[src/rtl/uart_tx.sv]
`default_nettype none
// ============================================================================
//  Module   : uart_tx
//  Purpose  : 8N1 UART transmitter. Accepts one byte over a valid/ready
//             handshake and shifts it out as start bit, 8 data bits LSB
//             first, and one stop bit. Line idles high.
//  Revision : 1.0 - initial release
// ----------------------------------------------------------------------------
//  Ports
//    clk       in   1  system clock, rising edge
//    clr       in   1  synchronous active-high clear, beats every other input
//    tx_valid  in   1  producer has a byte on tx_data
//    tx_data   in   8  byte to send, sampled only on acceptance
//    tx_ready  out  1  idle and able to accept a byte (registered)
//    tx        out  1  serial line, idle high (registered)
//    tx_done   out  1  one-cycle pulse in the final stop-bit cycle (registered)
// ============================================================================
module uart_tx #(
    parameter int unsigned CLKS_PER_BIT = 868,
    parameter int unsigned DATA_BITS    = 8
) (
    input  logic                 clk,
    input  logic                 clr,
    input  logic                 tx_valid,
    input  logic [DATA_BITS-1:0] tx_data,
    output logic                 tx_ready,
    output logic                 tx,
    output logic                 tx_done
);

    localparam int unsigned c_BAUD_W = (CLKS_PER_BIT > 1) ? $clog2(CLKS_PER_BIT) : 1;
    localparam int unsigned c_BIT_W  = $clog2(DATA_BITS);

    localparam logic [c_BAUD_W-1:0] c_BAUD_LAST = c_BAUD_W'(CLKS_PER_BIT - 1);
    localparam logic [c_BIT_W-1:0]  c_BIT_LAST  = c_BIT_W'(DATA_BITS - 1);

    typedef enum logic [1:0] {
        S_IDLE  = 2'd0,
        S_START = 2'd1,
        S_DATA  = 2'd2,
        S_STOP  = 2'd3
    } state_t;

    state_t                 r_state, w_state;
    logic [c_BAUD_W-1:0]    r_baud,  w_baud;
    logic [c_BIT_W-1:0]     r_bit,   w_bit;
    logic [DATA_BITS-1:0]   r_shift, w_shift;
    logic                   r_tx,    w_tx;
    logic                   r_ready, w_ready;
    logic                   r_done,  w_done;
    logic                   w_wrap;

    assign w_wrap = (r_baud == c_BAUD_LAST);

    // State and all outputs are registered; clr wins over everything.
    always_ff @(posedge clk) begin
        if (clr) begin
            r_state <= S_IDLE;
            r_baud  <= '0;
            r_bit   <= '0;
            r_shift <= '0;
            r_tx    <= 1'b1;
            r_ready <= 1'b1;
            r_done  <= 1'b0;
        end else begin
            r_state <= w_state;
            r_baud  <= w_baud;
            r_bit   <= w_bit;
            r_shift <= w_shift;
            r_tx    <= w_tx;
            r_ready <= w_ready;
            r_done  <= w_done;
        end
    end

    // Next-state logic. The line value for the coming bit is computed at the
    // bit boundary so tx is a plain flop output and can only move on an edge.
    always_comb begin
        w_state = r_state;
        w_baud  = r_baud;
        w_bit   = r_bit;
        w_shift = r_shift;
        w_tx    = r_tx;
        w_ready = r_ready;

        case (r_state)
            S_IDLE: begin
                w_baud  = '0;
                w_bit   = '0;
                w_tx    = 1'b1;
                w_ready = 1'b1;
                if (tx_valid) begin
                    w_shift = tx_data;
                    w_state = S_START;
                    w_tx    = 1'b0;
                    w_ready = 1'b0;
                end
            end
            S_START: begin
                if (w_wrap) begin
                    w_baud  = '0;
                    w_bit   = '0;
                    w_state = S_DATA;
                    w_tx    = r_shift[0];
                end else begin
                    w_baud  = r_baud + c_BAUD_W'(1);
                end
            end
            S_DATA: begin
                if (w_wrap) begin
                    w_baud = '0;
                    if (r_bit == c_BIT_LAST) begin
                        w_bit   = '0;
                        w_state = S_STOP;
                        w_tx    = 1'b1;
                    end else begin
                        // Shift first so bit 0 of the register is always on the line.
                        w_bit   = r_bit + c_BIT_W'(1);
                        w_shift = r_shift >> 1;
                        w_tx    = r_shift[1];
                    end
                end else begin
                    w_baud = r_baud + c_BAUD_W'(1);
                end
            end
            S_STOP: begin
                if (w_wrap) begin
                    w_baud  = '0;
                    w_state = S_IDLE;
                    w_tx    = 1'b1;
                    w_ready = 1'b1;
                end else begin
                    w_baud  = r_baud + c_BAUD_W'(1);
                end
            end
            default: begin
                w_state = S_IDLE;
                w_baud  = '0;
                w_bit   = '0;
                w_tx    = 1'b1;
                w_ready = 1'b1;
            end
        endcase
    end

    // Registered done pulse: asserted for the cycle whose baud count is the
    // last one of the stop bit, i.e. decided from the next-state values.
    assign w_done = (w_state == S_STOP) && (w_baud == c_BAUD_LAST);

    assign tx_ready = r_ready;
    assign tx       = r_tx;
    assign tx_done  = r_done;

endmodule
`default_nettype wire
[config.mk]
export PLATFORM = asap7
export DESIGN_NAME = uart_tx
export DESIGN_NICKNAME = d
export VERILOG_FILES = /design/src/rtl/uart_tx.sv
export SDC_FILE = /design/constraint.sdc
export NUM_CORES = 1
export LEC_CHECK = 0
export BUFFER_PORTS_ARGS = -buffer_cell BUFx2_ASAP7_75t_R
export CAP_MARGIN = 20
export CORE_MARGIN = 2.5
export CORE_UTILIZATION = 35
export CORNER = TC
export CTS_BUF_LIST = BUFx4_ASAP7_75t_R
export CTS_CLUSTER_DIAMETER = 5
export DETAILED_ROUTE_END_ITERATION = 10
export REMOVE_ABC_BUFFERS = 1
export SETUP_SLACK_MARGIN = 50.0
export SLEW_MARGIN = 25
export SYNTH_ARGS = -nofsm -noshare
export SYNTH_HDL_FRONTEND = slang
export SYNTH_SLANG_ARGS = --single-unit
[constraint.sdc]
# times in ps, capacitances in fF
create_clock -name clk -period 493 [get_ports clk]
set_input_delay 98.6 -clock clk [delete_from_list [all_inputs] [get_ports clk]]
set_output_delay 98.6 -clock clk [all_outputs]
set_load 2 [all_outputs]
==> impl_metrics.ini, run 1 <==
[critical_path]
worstPathCellList = INVx1 > AND4x1 > AO32x1 > OA211x2 > AOI211x1
r2r_end = r_shift[0]
slowest_delay_ps = 110
critPathArrivalTime_ps = 372
r2r_slack_ps = 162
critPathBufInv = 1
cp_top_family = compound AO/OA/AOI/OAI gates
criticalPathCategory = reg2reg
rr_startpoint = r_state[1]
ff2ff_path_depth = 5
required_ps = 534
crit_path_start_kind = register
critPathCaptureType = register
path_max_fanout = 16
cp_slowest_cell = DFFHQNx1

[die]
fp.coreArea_um2 = 59.2
io_pins = 14
die_area_um2 = 166
start_util = 0.368
rows = 28
die_x_um = 12.9
die_h_um = 12.9

[pwr]
switching_share = 0.262
peakVddDrop_mv = 1.27
power_switching_mw = 0.0295
pwr-share-comb = 0.118
pwr-share-seq = 0.601
p_per_area_nw_per_um2 = 4740
total_power_mw = 0.113
power_leakage_nw = 18.6
internal_power_mw = 0.0830
p_clk_frac = 0.282

[hold_path]
hold_depth = 1
hp-start = r_shift[2]
hold_path_end = r_shift[2]
holdCritPathClass = reg2reg

[placed_design]
portBuffers = 13
place_hpwl_um = 309
gp_congestion = 0.543
dp_cells = 229

[job]
maxCapViolations = 0

[sta]
post-route-period-util = 0.672
timing.slew.headroom = 0.554
skew_ps = 3.65
hold_violations = 0
rsz0062_at_grt = no
tns_ps = 0
finalSetupViolCount = 0
period_needed_ps = 331
tightest_slew_ps = 143
fmax_ghz = 3.02
drv_slew = 0

[final_layout]
drive_gt1_frac = 0.266
antennaDiodeCount = 0
nets = 189
area_growth_pct = 9.11
fin_cells = 233
fillers = 290

[clocking]
clock_sinks = 26
clk_pin_slew_ps = 29
cts_made_buffers = 3
postCtsSetupBuffers = 0
cts-root-buf = BUFx4
htree_levels = 1
worst_skew_pair.late_latency_ps = 56
clk_path_buf_depth = 2
postCtsHoldBufs = 0
cts_tree = built
cts_resized = 0

[synthesis]
synth.area.top_cells = DFFHQNx1, AND3x1, AOI211x1
ys_types = 36
ys_seq_elements = 26
ys_async_sr_fraction = 0
syn_inst = 171
synthesis.area_um2 = 21.8
yosysTopAreaCellShare = 0.348
yosys.area.top_type = DFFHQNx1
ys_warn_count = 1
synth_most_common_cell = DFFHQNx1
syn_avg_cell_area_um2 = 0.127
ys_seq_area_frac = 0.348
ys_top_cells_by_count = DFFHQNx1, INVx1, AND3x1
synth_flop_cell = DFFHQNx1

[detailed_routing]
viasPerCell = 6.45
vias = 1504
drc_errors = 0
wl_per_cell_um = 1.79
routed_wl_um = 418
drt-m2-wl_um = 194
drt-initial-drc-count = 44
route.m4.wl_um = 24
ant_nets = 0
firstDrtPassIters = 3
wl_m3_um = 191

[grt]
grt_max_degree = 19
grt_pass1_wl_um = 686
grt_use_total = 0.0309
overflow = 0
first_global_vias = 1413

[run_status]
status = complete, no violations
## power groups by stage
stage | registers [mW] | logic (mW) | clock network (mW)
2_1_floorplan | 0.0699 | 0.00950 | 0
3_3_place_gp | 0.0702 | 0.0133 | 0
3_5_place_dp | 0.0702 | 0.0133 | 0
4_1_cts | 0.0676 | 0.0134 | 0.0323
5_1_grt | 0.0677 | 0.0140 | 0.0342
6_report | 0.0676 | 0.0132 | 0.0317
## how the worst max path moves through the flow
| stage | start | endpoint | slack [ps] | depth (start not counted) |
|---|---|---|---|---|
| floorplan | r_state[1] | r_shift[0] | 195 | 5 |
| global placement | r_state[1] | r_shift[0] | 175 | 5 |
| detailed placement | r_state[1] | r_shift[0] | 168 | 5 |
| CTS | r_state[1] | r_shift[0] | 163 | 5 |
| global route | r_state[1] | r_shift[0] | 149 | 5 |
| finish | r_state[1] | r_shift[0] | 162 | 5 |
## sequential cells by signal, summed over array words and instances (netlist names)
signal	count
tx_ready	1
tx_done	1
r_bit	3
r_baud	10
r_shift	8
tx	1
r_state	2
## cell usage in the layout, fill, tap and decap left out, types with 2 or more instances in the layout
cell type and n:
AOI211x1 8, OAI21x1 3, AND5x1 3, DFFHQNx1 26
AND4x1 6, XNOR2x2 2, OA211x2 2, INVx1 21
NAND2x1 7, BUFx2 13, OA21x2 8, OR3x1 9
AND2x2 8, AOI21x1 4, AND3x1 20, AO21x1 8
NOR2x1 7, OR2x2 2, BUFx4 3
## per-layer routing
metal  GRT usage  vias up  part of all wire
M7             0        -                 0
M6             0        0                 0
M5       0.00564        0             0.022
M4        0.0111        9             0.057
M3        0.0582       68              0.46
M2        0.0744      815              0.46
M1             -      612                 -
## stage by stage
step	hold slack, ps	setup WS [ps]	instance area (µm²)	util
after global placement	58.2	175	23.4	0.395
after global routing	59.2	149	23.8	0.401
after CTS	57.7	163	23.8	0.401
after detailed placement	57.2	168	23.4	0.395
after floorplan	54.8	195	20.8	-
final	57.1	162	23.8	0.401
## cell families (layout without fill, tap and decap cells)
| family | count (synthesis) | in the layout | synth area share |
|---|---|---|---|
| compound gates | 38 | 38 | 0.224 |
| buf+inv | 32 | 38 | 0.0871 |
| xor+xnor | 4 | 4 | 0.0301 |
| simple gates | 71 | 71 | 0.310 |
| flops | 26 | 26 | 0.348 |
## final cells by class
| class | count | area (µm²) | area share |
|---|---|---|---|
| clock buffers | 3 | 0.306 | 0.0129 |
| clock inverters | 1 | 0.0729 | 0.00307 |
| inverters | 21 | 0.919 | 0.0387 |
| multi-input cells | 113 | 12.3 | 0.517 |
| flip-flops and latches | 26 | 7.58 | 0.319 |
| well taps | 56 | 1.63 | 0.0688 |
| repair buffers | 13 | 0.948 | 0.0399 |
(Power assumes the default switching activity.)
==> inputs of run 2 (changes only) <==
clock period = 320 ps   (was 493 ps; I/O delays follow)
==> run 2 against run 1 <==
  * Via count grew 4.1%
  * Sequential share of layout area down 1.6 points
  * Critical path type unchanged
  * Total power up 56%
==> impl_metrics.ini, run 2 (synthesized netlist as in run 1, its figures left out) <==
[critical_path]
crit_start = r_baud[4]
path_max_fanout = 4
required_ps = 366
endpoint = tx_done
critPathArrivalTime_ps = 316
r2r_slack_ps = 51
critPathCaptureType = register
ff2ff_path_depth = 5
r2r_end = tx_done
criticalPathCategory = reg2reg
crit_path_start_kind = register
rr_startpoint = r_baud[4]

[sta]
post-route-period-util = 0.842
worst_slack_ps = 50.6
rsz0062_at_grt = yes
tightest_slew_ps = 91.4
hold_violations = 0
fmax_ghz = 3.71
skew_ps = 3.55
period_needed_ps = 269
hold_slack_ps = 29.6
timing.slew.headroom = 0.714
drv_slew = 0
tns_ps = 0
finalSetupViolCount = 0

[detailed_routing]
drc_errors = 0
ant_nets = 0
viasPerCell = 6.36
routed_wl_um = 446
firstDrtPassIters = 2
drt-initial-drc-count = 47
wl_per_cell_um = 1.81
vias = 1565

[clocking]
htree_levels = 1
cts-root-buf = BUFx4
cts_made_buffers = 3
clk_path_buf_depth = 2
postCtsHoldBufs = 0
cts_tree = built
clk_pin_slew_ps = 29
clock_sinks = 26
worst_skew_pair.late_latency_ps = 56

[final_layout]
layout_common_cells = DFFHQNx1, INVx1, AND3x1, BUFx2, BUFx3
final_common_cell = DFFHQNx1
nets = 202
drive_gt1_frac = 0.332
fin_cells = 246
final_util = 0.423
top_regs = r_baud (10), r_shift (8), r_bit (3)
antennaDiodeCount = 0
fillers = 302
area_growth_pct = 15.1
largest_register_ffs = 10
fin_area_um2 = 25.0
max_flop_register = r_baud

[placed_design]
dp_cells = 239
gp_congestion = 0.552
dpl_worst_slack_ps = 38.8
placed_cell_area_um2 = 24.2
portBuffers = 13
place_hpwl_um = 336

[pwr]
total_power_mw = 0.175
power_leakage_nw = 21.2
p_per_area_nw_per_um2 = 6990
peakVddDrop_mv = 1.70

[grt]
grt_max_degree = 17
grt_use_total = 0.0332
first_global_vias = 1505
grt_pass1_wl_um = 732
overflow = 0

[die]
die_x_um = 12.9
die_area_um2 = 166
fp.coreArea_um2 = 59.2
die_h_um = 12.9
rows = 28
io_pins = 14
start_util = 0.368

[hold_path]
holdCritPathClass = in2reg

[job]
maxCapViolations = 0

[run_status]
status = complete, no violations
-- run 2: cell count changes in the layout (fill, tap and decap cells not counted), sizes merged --
| cell | before | now |
|---|---|---|
| BUF | 16 | 29 |
-- run 2: metal layers --
metal | vias to the layer above | global-route usage | wire length [µm]
M7 | - | 0 | 0
M6 | 0 | 0 | 0
M5 | 0 | 0.00564 | 7
M4 | 10 | 0.0108 | 30
M3 | 71 | 0.0615 | 210
M2 | 847 | 0.0825 | 197
M1 | 637 | - | -
-- run 2: worst min-delay path by stage --
stage	slack (ps)	end	cells past startpoint	from
2_1_floorplan	55	r_shift[2]	1	r_shift[2]
3_3_place_gp	58	r_shift[3]	1	r_shift[3]
3_5_place_dp	58	r_shift[6]	1	r_shift[6]
4_1_cts	30	r_shift[7]	3	tx_data[7]
5_1_grt	30	r_shift[7]	3	tx_data[7]
6_report	30	r_shift[7]	3	tx_data[7]
-- run 2: timing repair --
action / in CTS / in global routing
setup buffers: 2 / 1
endpoints found under the setup margin: 2 / 9
gates resized for setup: 0 / 3
pin swaps: 1 / 5
-- run 2: critical path: stages (launching register included) --
cell	delay, ps
DFFHQNx1	57
OR5x2	64
OR2x2	32
XNOR2x2	32
AND5x1	39
AND4x2	35
-- run 2: layout make-up --
class,instances,area (µm²),share of cell area
multi-input combinational,113,12.4,0.497
sequential,26,7.60,0.303
timing repair buffer,26,2.08,0.0832
tap,56,1.63,0.0652
inverter,21,0.919,0.0367
clock buffer,3,0.306,0.0122
clock inverter,1,0.0729,0.00291
-- run 2: power by group --
group	switching [mW]	internal, mW	leakage, nW
logic	0.0134	0.0105	14.9
clock network	0.0308	0.0185	0.435
registers	0.00210	0.0999	5.83
total	0.0463	0.129	21.2
==> inputs of run 3 (changes only) <==
clock period = 240 ps   (was 320 ps; I/O delays follow)
==> run 3 against run 2 <==
  * The run now ends with negative setup slack unresolved
  * Core utilization grew 3.8 points
  * Clock skew increased by 0.14 ps
  * Global-route usage is essentially flat
  * Wire length up 1.6%
  * Register-to-register slack worse by 75 ps
  * Via count grew 4.5%
  * Worst hold slack got worse by 15 ps
  * Largest cell class unchanged
  * Highest routed layer unchanged
  * Maximum frequency grew 2.1%
==> impl_metrics.ini, run 3 (synthesized netlist as in run 1, its figures left out) <==
[final_layout]
antennaDiodeCount = 0
nets = 225
area_growth_pct = 25.4
max_flop_register = r_baud
final_common_cell = BUFx3
fillers = 298
top_regs = r_baud (10), r_shift (8), r_bit (3)
layout_common_cells = BUFx3, DFFHQNx1, AND3x1, INVx1, BUFx2
multi_input_area_um2 = 12.4
seqCellArea_um2 = 7.58
fin_area_um2 = 27.3
final_util = 0.461
largest_register_ffs = 10
drive_gt1_frac = 0.404

[critical_path]
ff2ff_path_depth = 5
rr_startpoint = r_baud[4]
criticalPathCategory = reg2reg
path_max_fanout = 4
critPathCaptureType = register
worstPathCellList = OR5x2 > OR2x2 > XNOR2x2 > AND5x1 > AND4x2
r2r_end = tx_done
critPathArrivalTime_ps = 309
r2r_slack_ps = -24
required_ps = 285
slowest_delay_ps = 65
cp_slowest_cell = OR5x2
cp_top_family = simple AND/OR/NAND/NOR gates
crit_path_start_kind = register
critPathBufInv = 0

[placed_design]
place_hpwl_um = 352
portBuffers = 13
dpl_worst_slack_ps = -33.3
placed_cell_area_um2 = 26.0
gp_congestion = 0.537

[clocking]
htree_levels = 1
cts_tree = built
cts-root-buf = BUFx4
clk_path_buf_depth = 2
worst_skew_pair.late_latency_ps = 55
cts_made_buffers = 3
clock_sinks = 26
postCtsHoldBufs = 0
clk_pin_slew_ps = 28

[die]
io_pins = 14
start_util = 0.368
fp.coreArea_um2 = 59.2
die_x_um = 12.9
die_area_um2 = 166
rows = 28
die_h_um = 12.9

[detailed_routing]
viasPerCell = 6.08
ant_nets = 0
vias = 1635
routed_wl_um = 453
drt-initial-drc-count = 69
wl_per_cell_um = 1.68
drc_errors = 0
firstDrtPassIters = 2

[sta]
hold_violations = 0
drv_slew = 0
tightest_slew_ps = 59.7
skew_ps = 3.69
rsz0062_at_grt = yes
timing.slew.headroom = 0.813
period_needed_ps = 264
worst_slack_ps = -23.9
tns_ps = -186
finalSetupViolCount = 15
fmax_ghz = 3.79
post-route-period-util = 1.10

[pwr]
total_power_mw = 0.238
peakVddDrop_mv = 2.14
p_per_area_nw_per_um2 = 8740
power_leakage_nw = 26.0

[hold_path]
holdCritPathClass = in2reg
hold_depth = 3
hp-start = tx_data[7]
hold_path_end = r_shift[7]

[grt]
grt_pass1_wl_um = 730
first_global_vias = 1550
grt_use_total = 0.0332
grt_max_degree = 16
overflow = 0

[run_status]
status = finished with violations
violations = negative setup slack

[job]
maxCapViolations = 0
[run 3: cell types whose count changed in the layout (fill, tap and decap cells not counted), sizes merged]
| cell | before | now |
|---|---|---|
| BUF | 29 | 52 |
[run 3: what timing repair did]
action                     4_1_cts  5_1_grt
gates resized for setup          8        3
pin swaps                       16        8
setup buffers                    5        2
setup endpoints to repair       26       29
[run 3: power by group]
group | switching [mW] | total [mW] | internal (mW) | leakage, nW
Sequential | 0.00331 | 0.137 | 0.133 | 5.77
Combinational | 0.0188 | 0.0389 | 0.0200 | 19.8
Clock | 0.0390 | 0.0630 | 0.0240 | 0.409
[run 3: per-layer routing]
layer | wire (µm) | GRT usage
M2 | 204 | 0.0801
M3 | 213 | 0.0635
M4 | 29 | 0.0104
M5 | 6 | 0.00564
M6 | 0 | 0
M7 | 0 | 0
[run 3: per-stage QoR]
stage | hold slack, ps | cells
2_1_floorplan | 42.7 | 160
3_3_place_gp | 57.5 | 258
3_5_place_dp | 57.9 | 258
4_1_cts | 13.8 | 267
5_1_grt | 13.3 | 269
6_report | 14.6 | 269
[run 3: worst max path at each step]
stage,startpoint,to,cells past startpoint
after floorplan,r_state[1],r_shift[0],5
after global placement,r_baud[4],tx_done,5
after detailed placement,r_baud[4],tx_done,5
after CTS,r_baud[0],tx_done,5
after global routing,r_baud[4],tx_done,5
final,r_baud[4],tx_done,5
[run 3: tightest hold or removal path, stage by stage]
cell	delay, ps
BUFx2	15
NAND2x1	12
AOI21x1	10
[run 3: final cells by class]
cell class | instances | area share
tap | 56 | 0.0598
clock buffer | 3 | 0.0112
multi-input combinational | 113 | 0.453
timing repair buffer | 49 | 0.161
inverter | 21 | 0.0347
sequential | 26 | 0.278
clock inverter | 1 | 0.00214
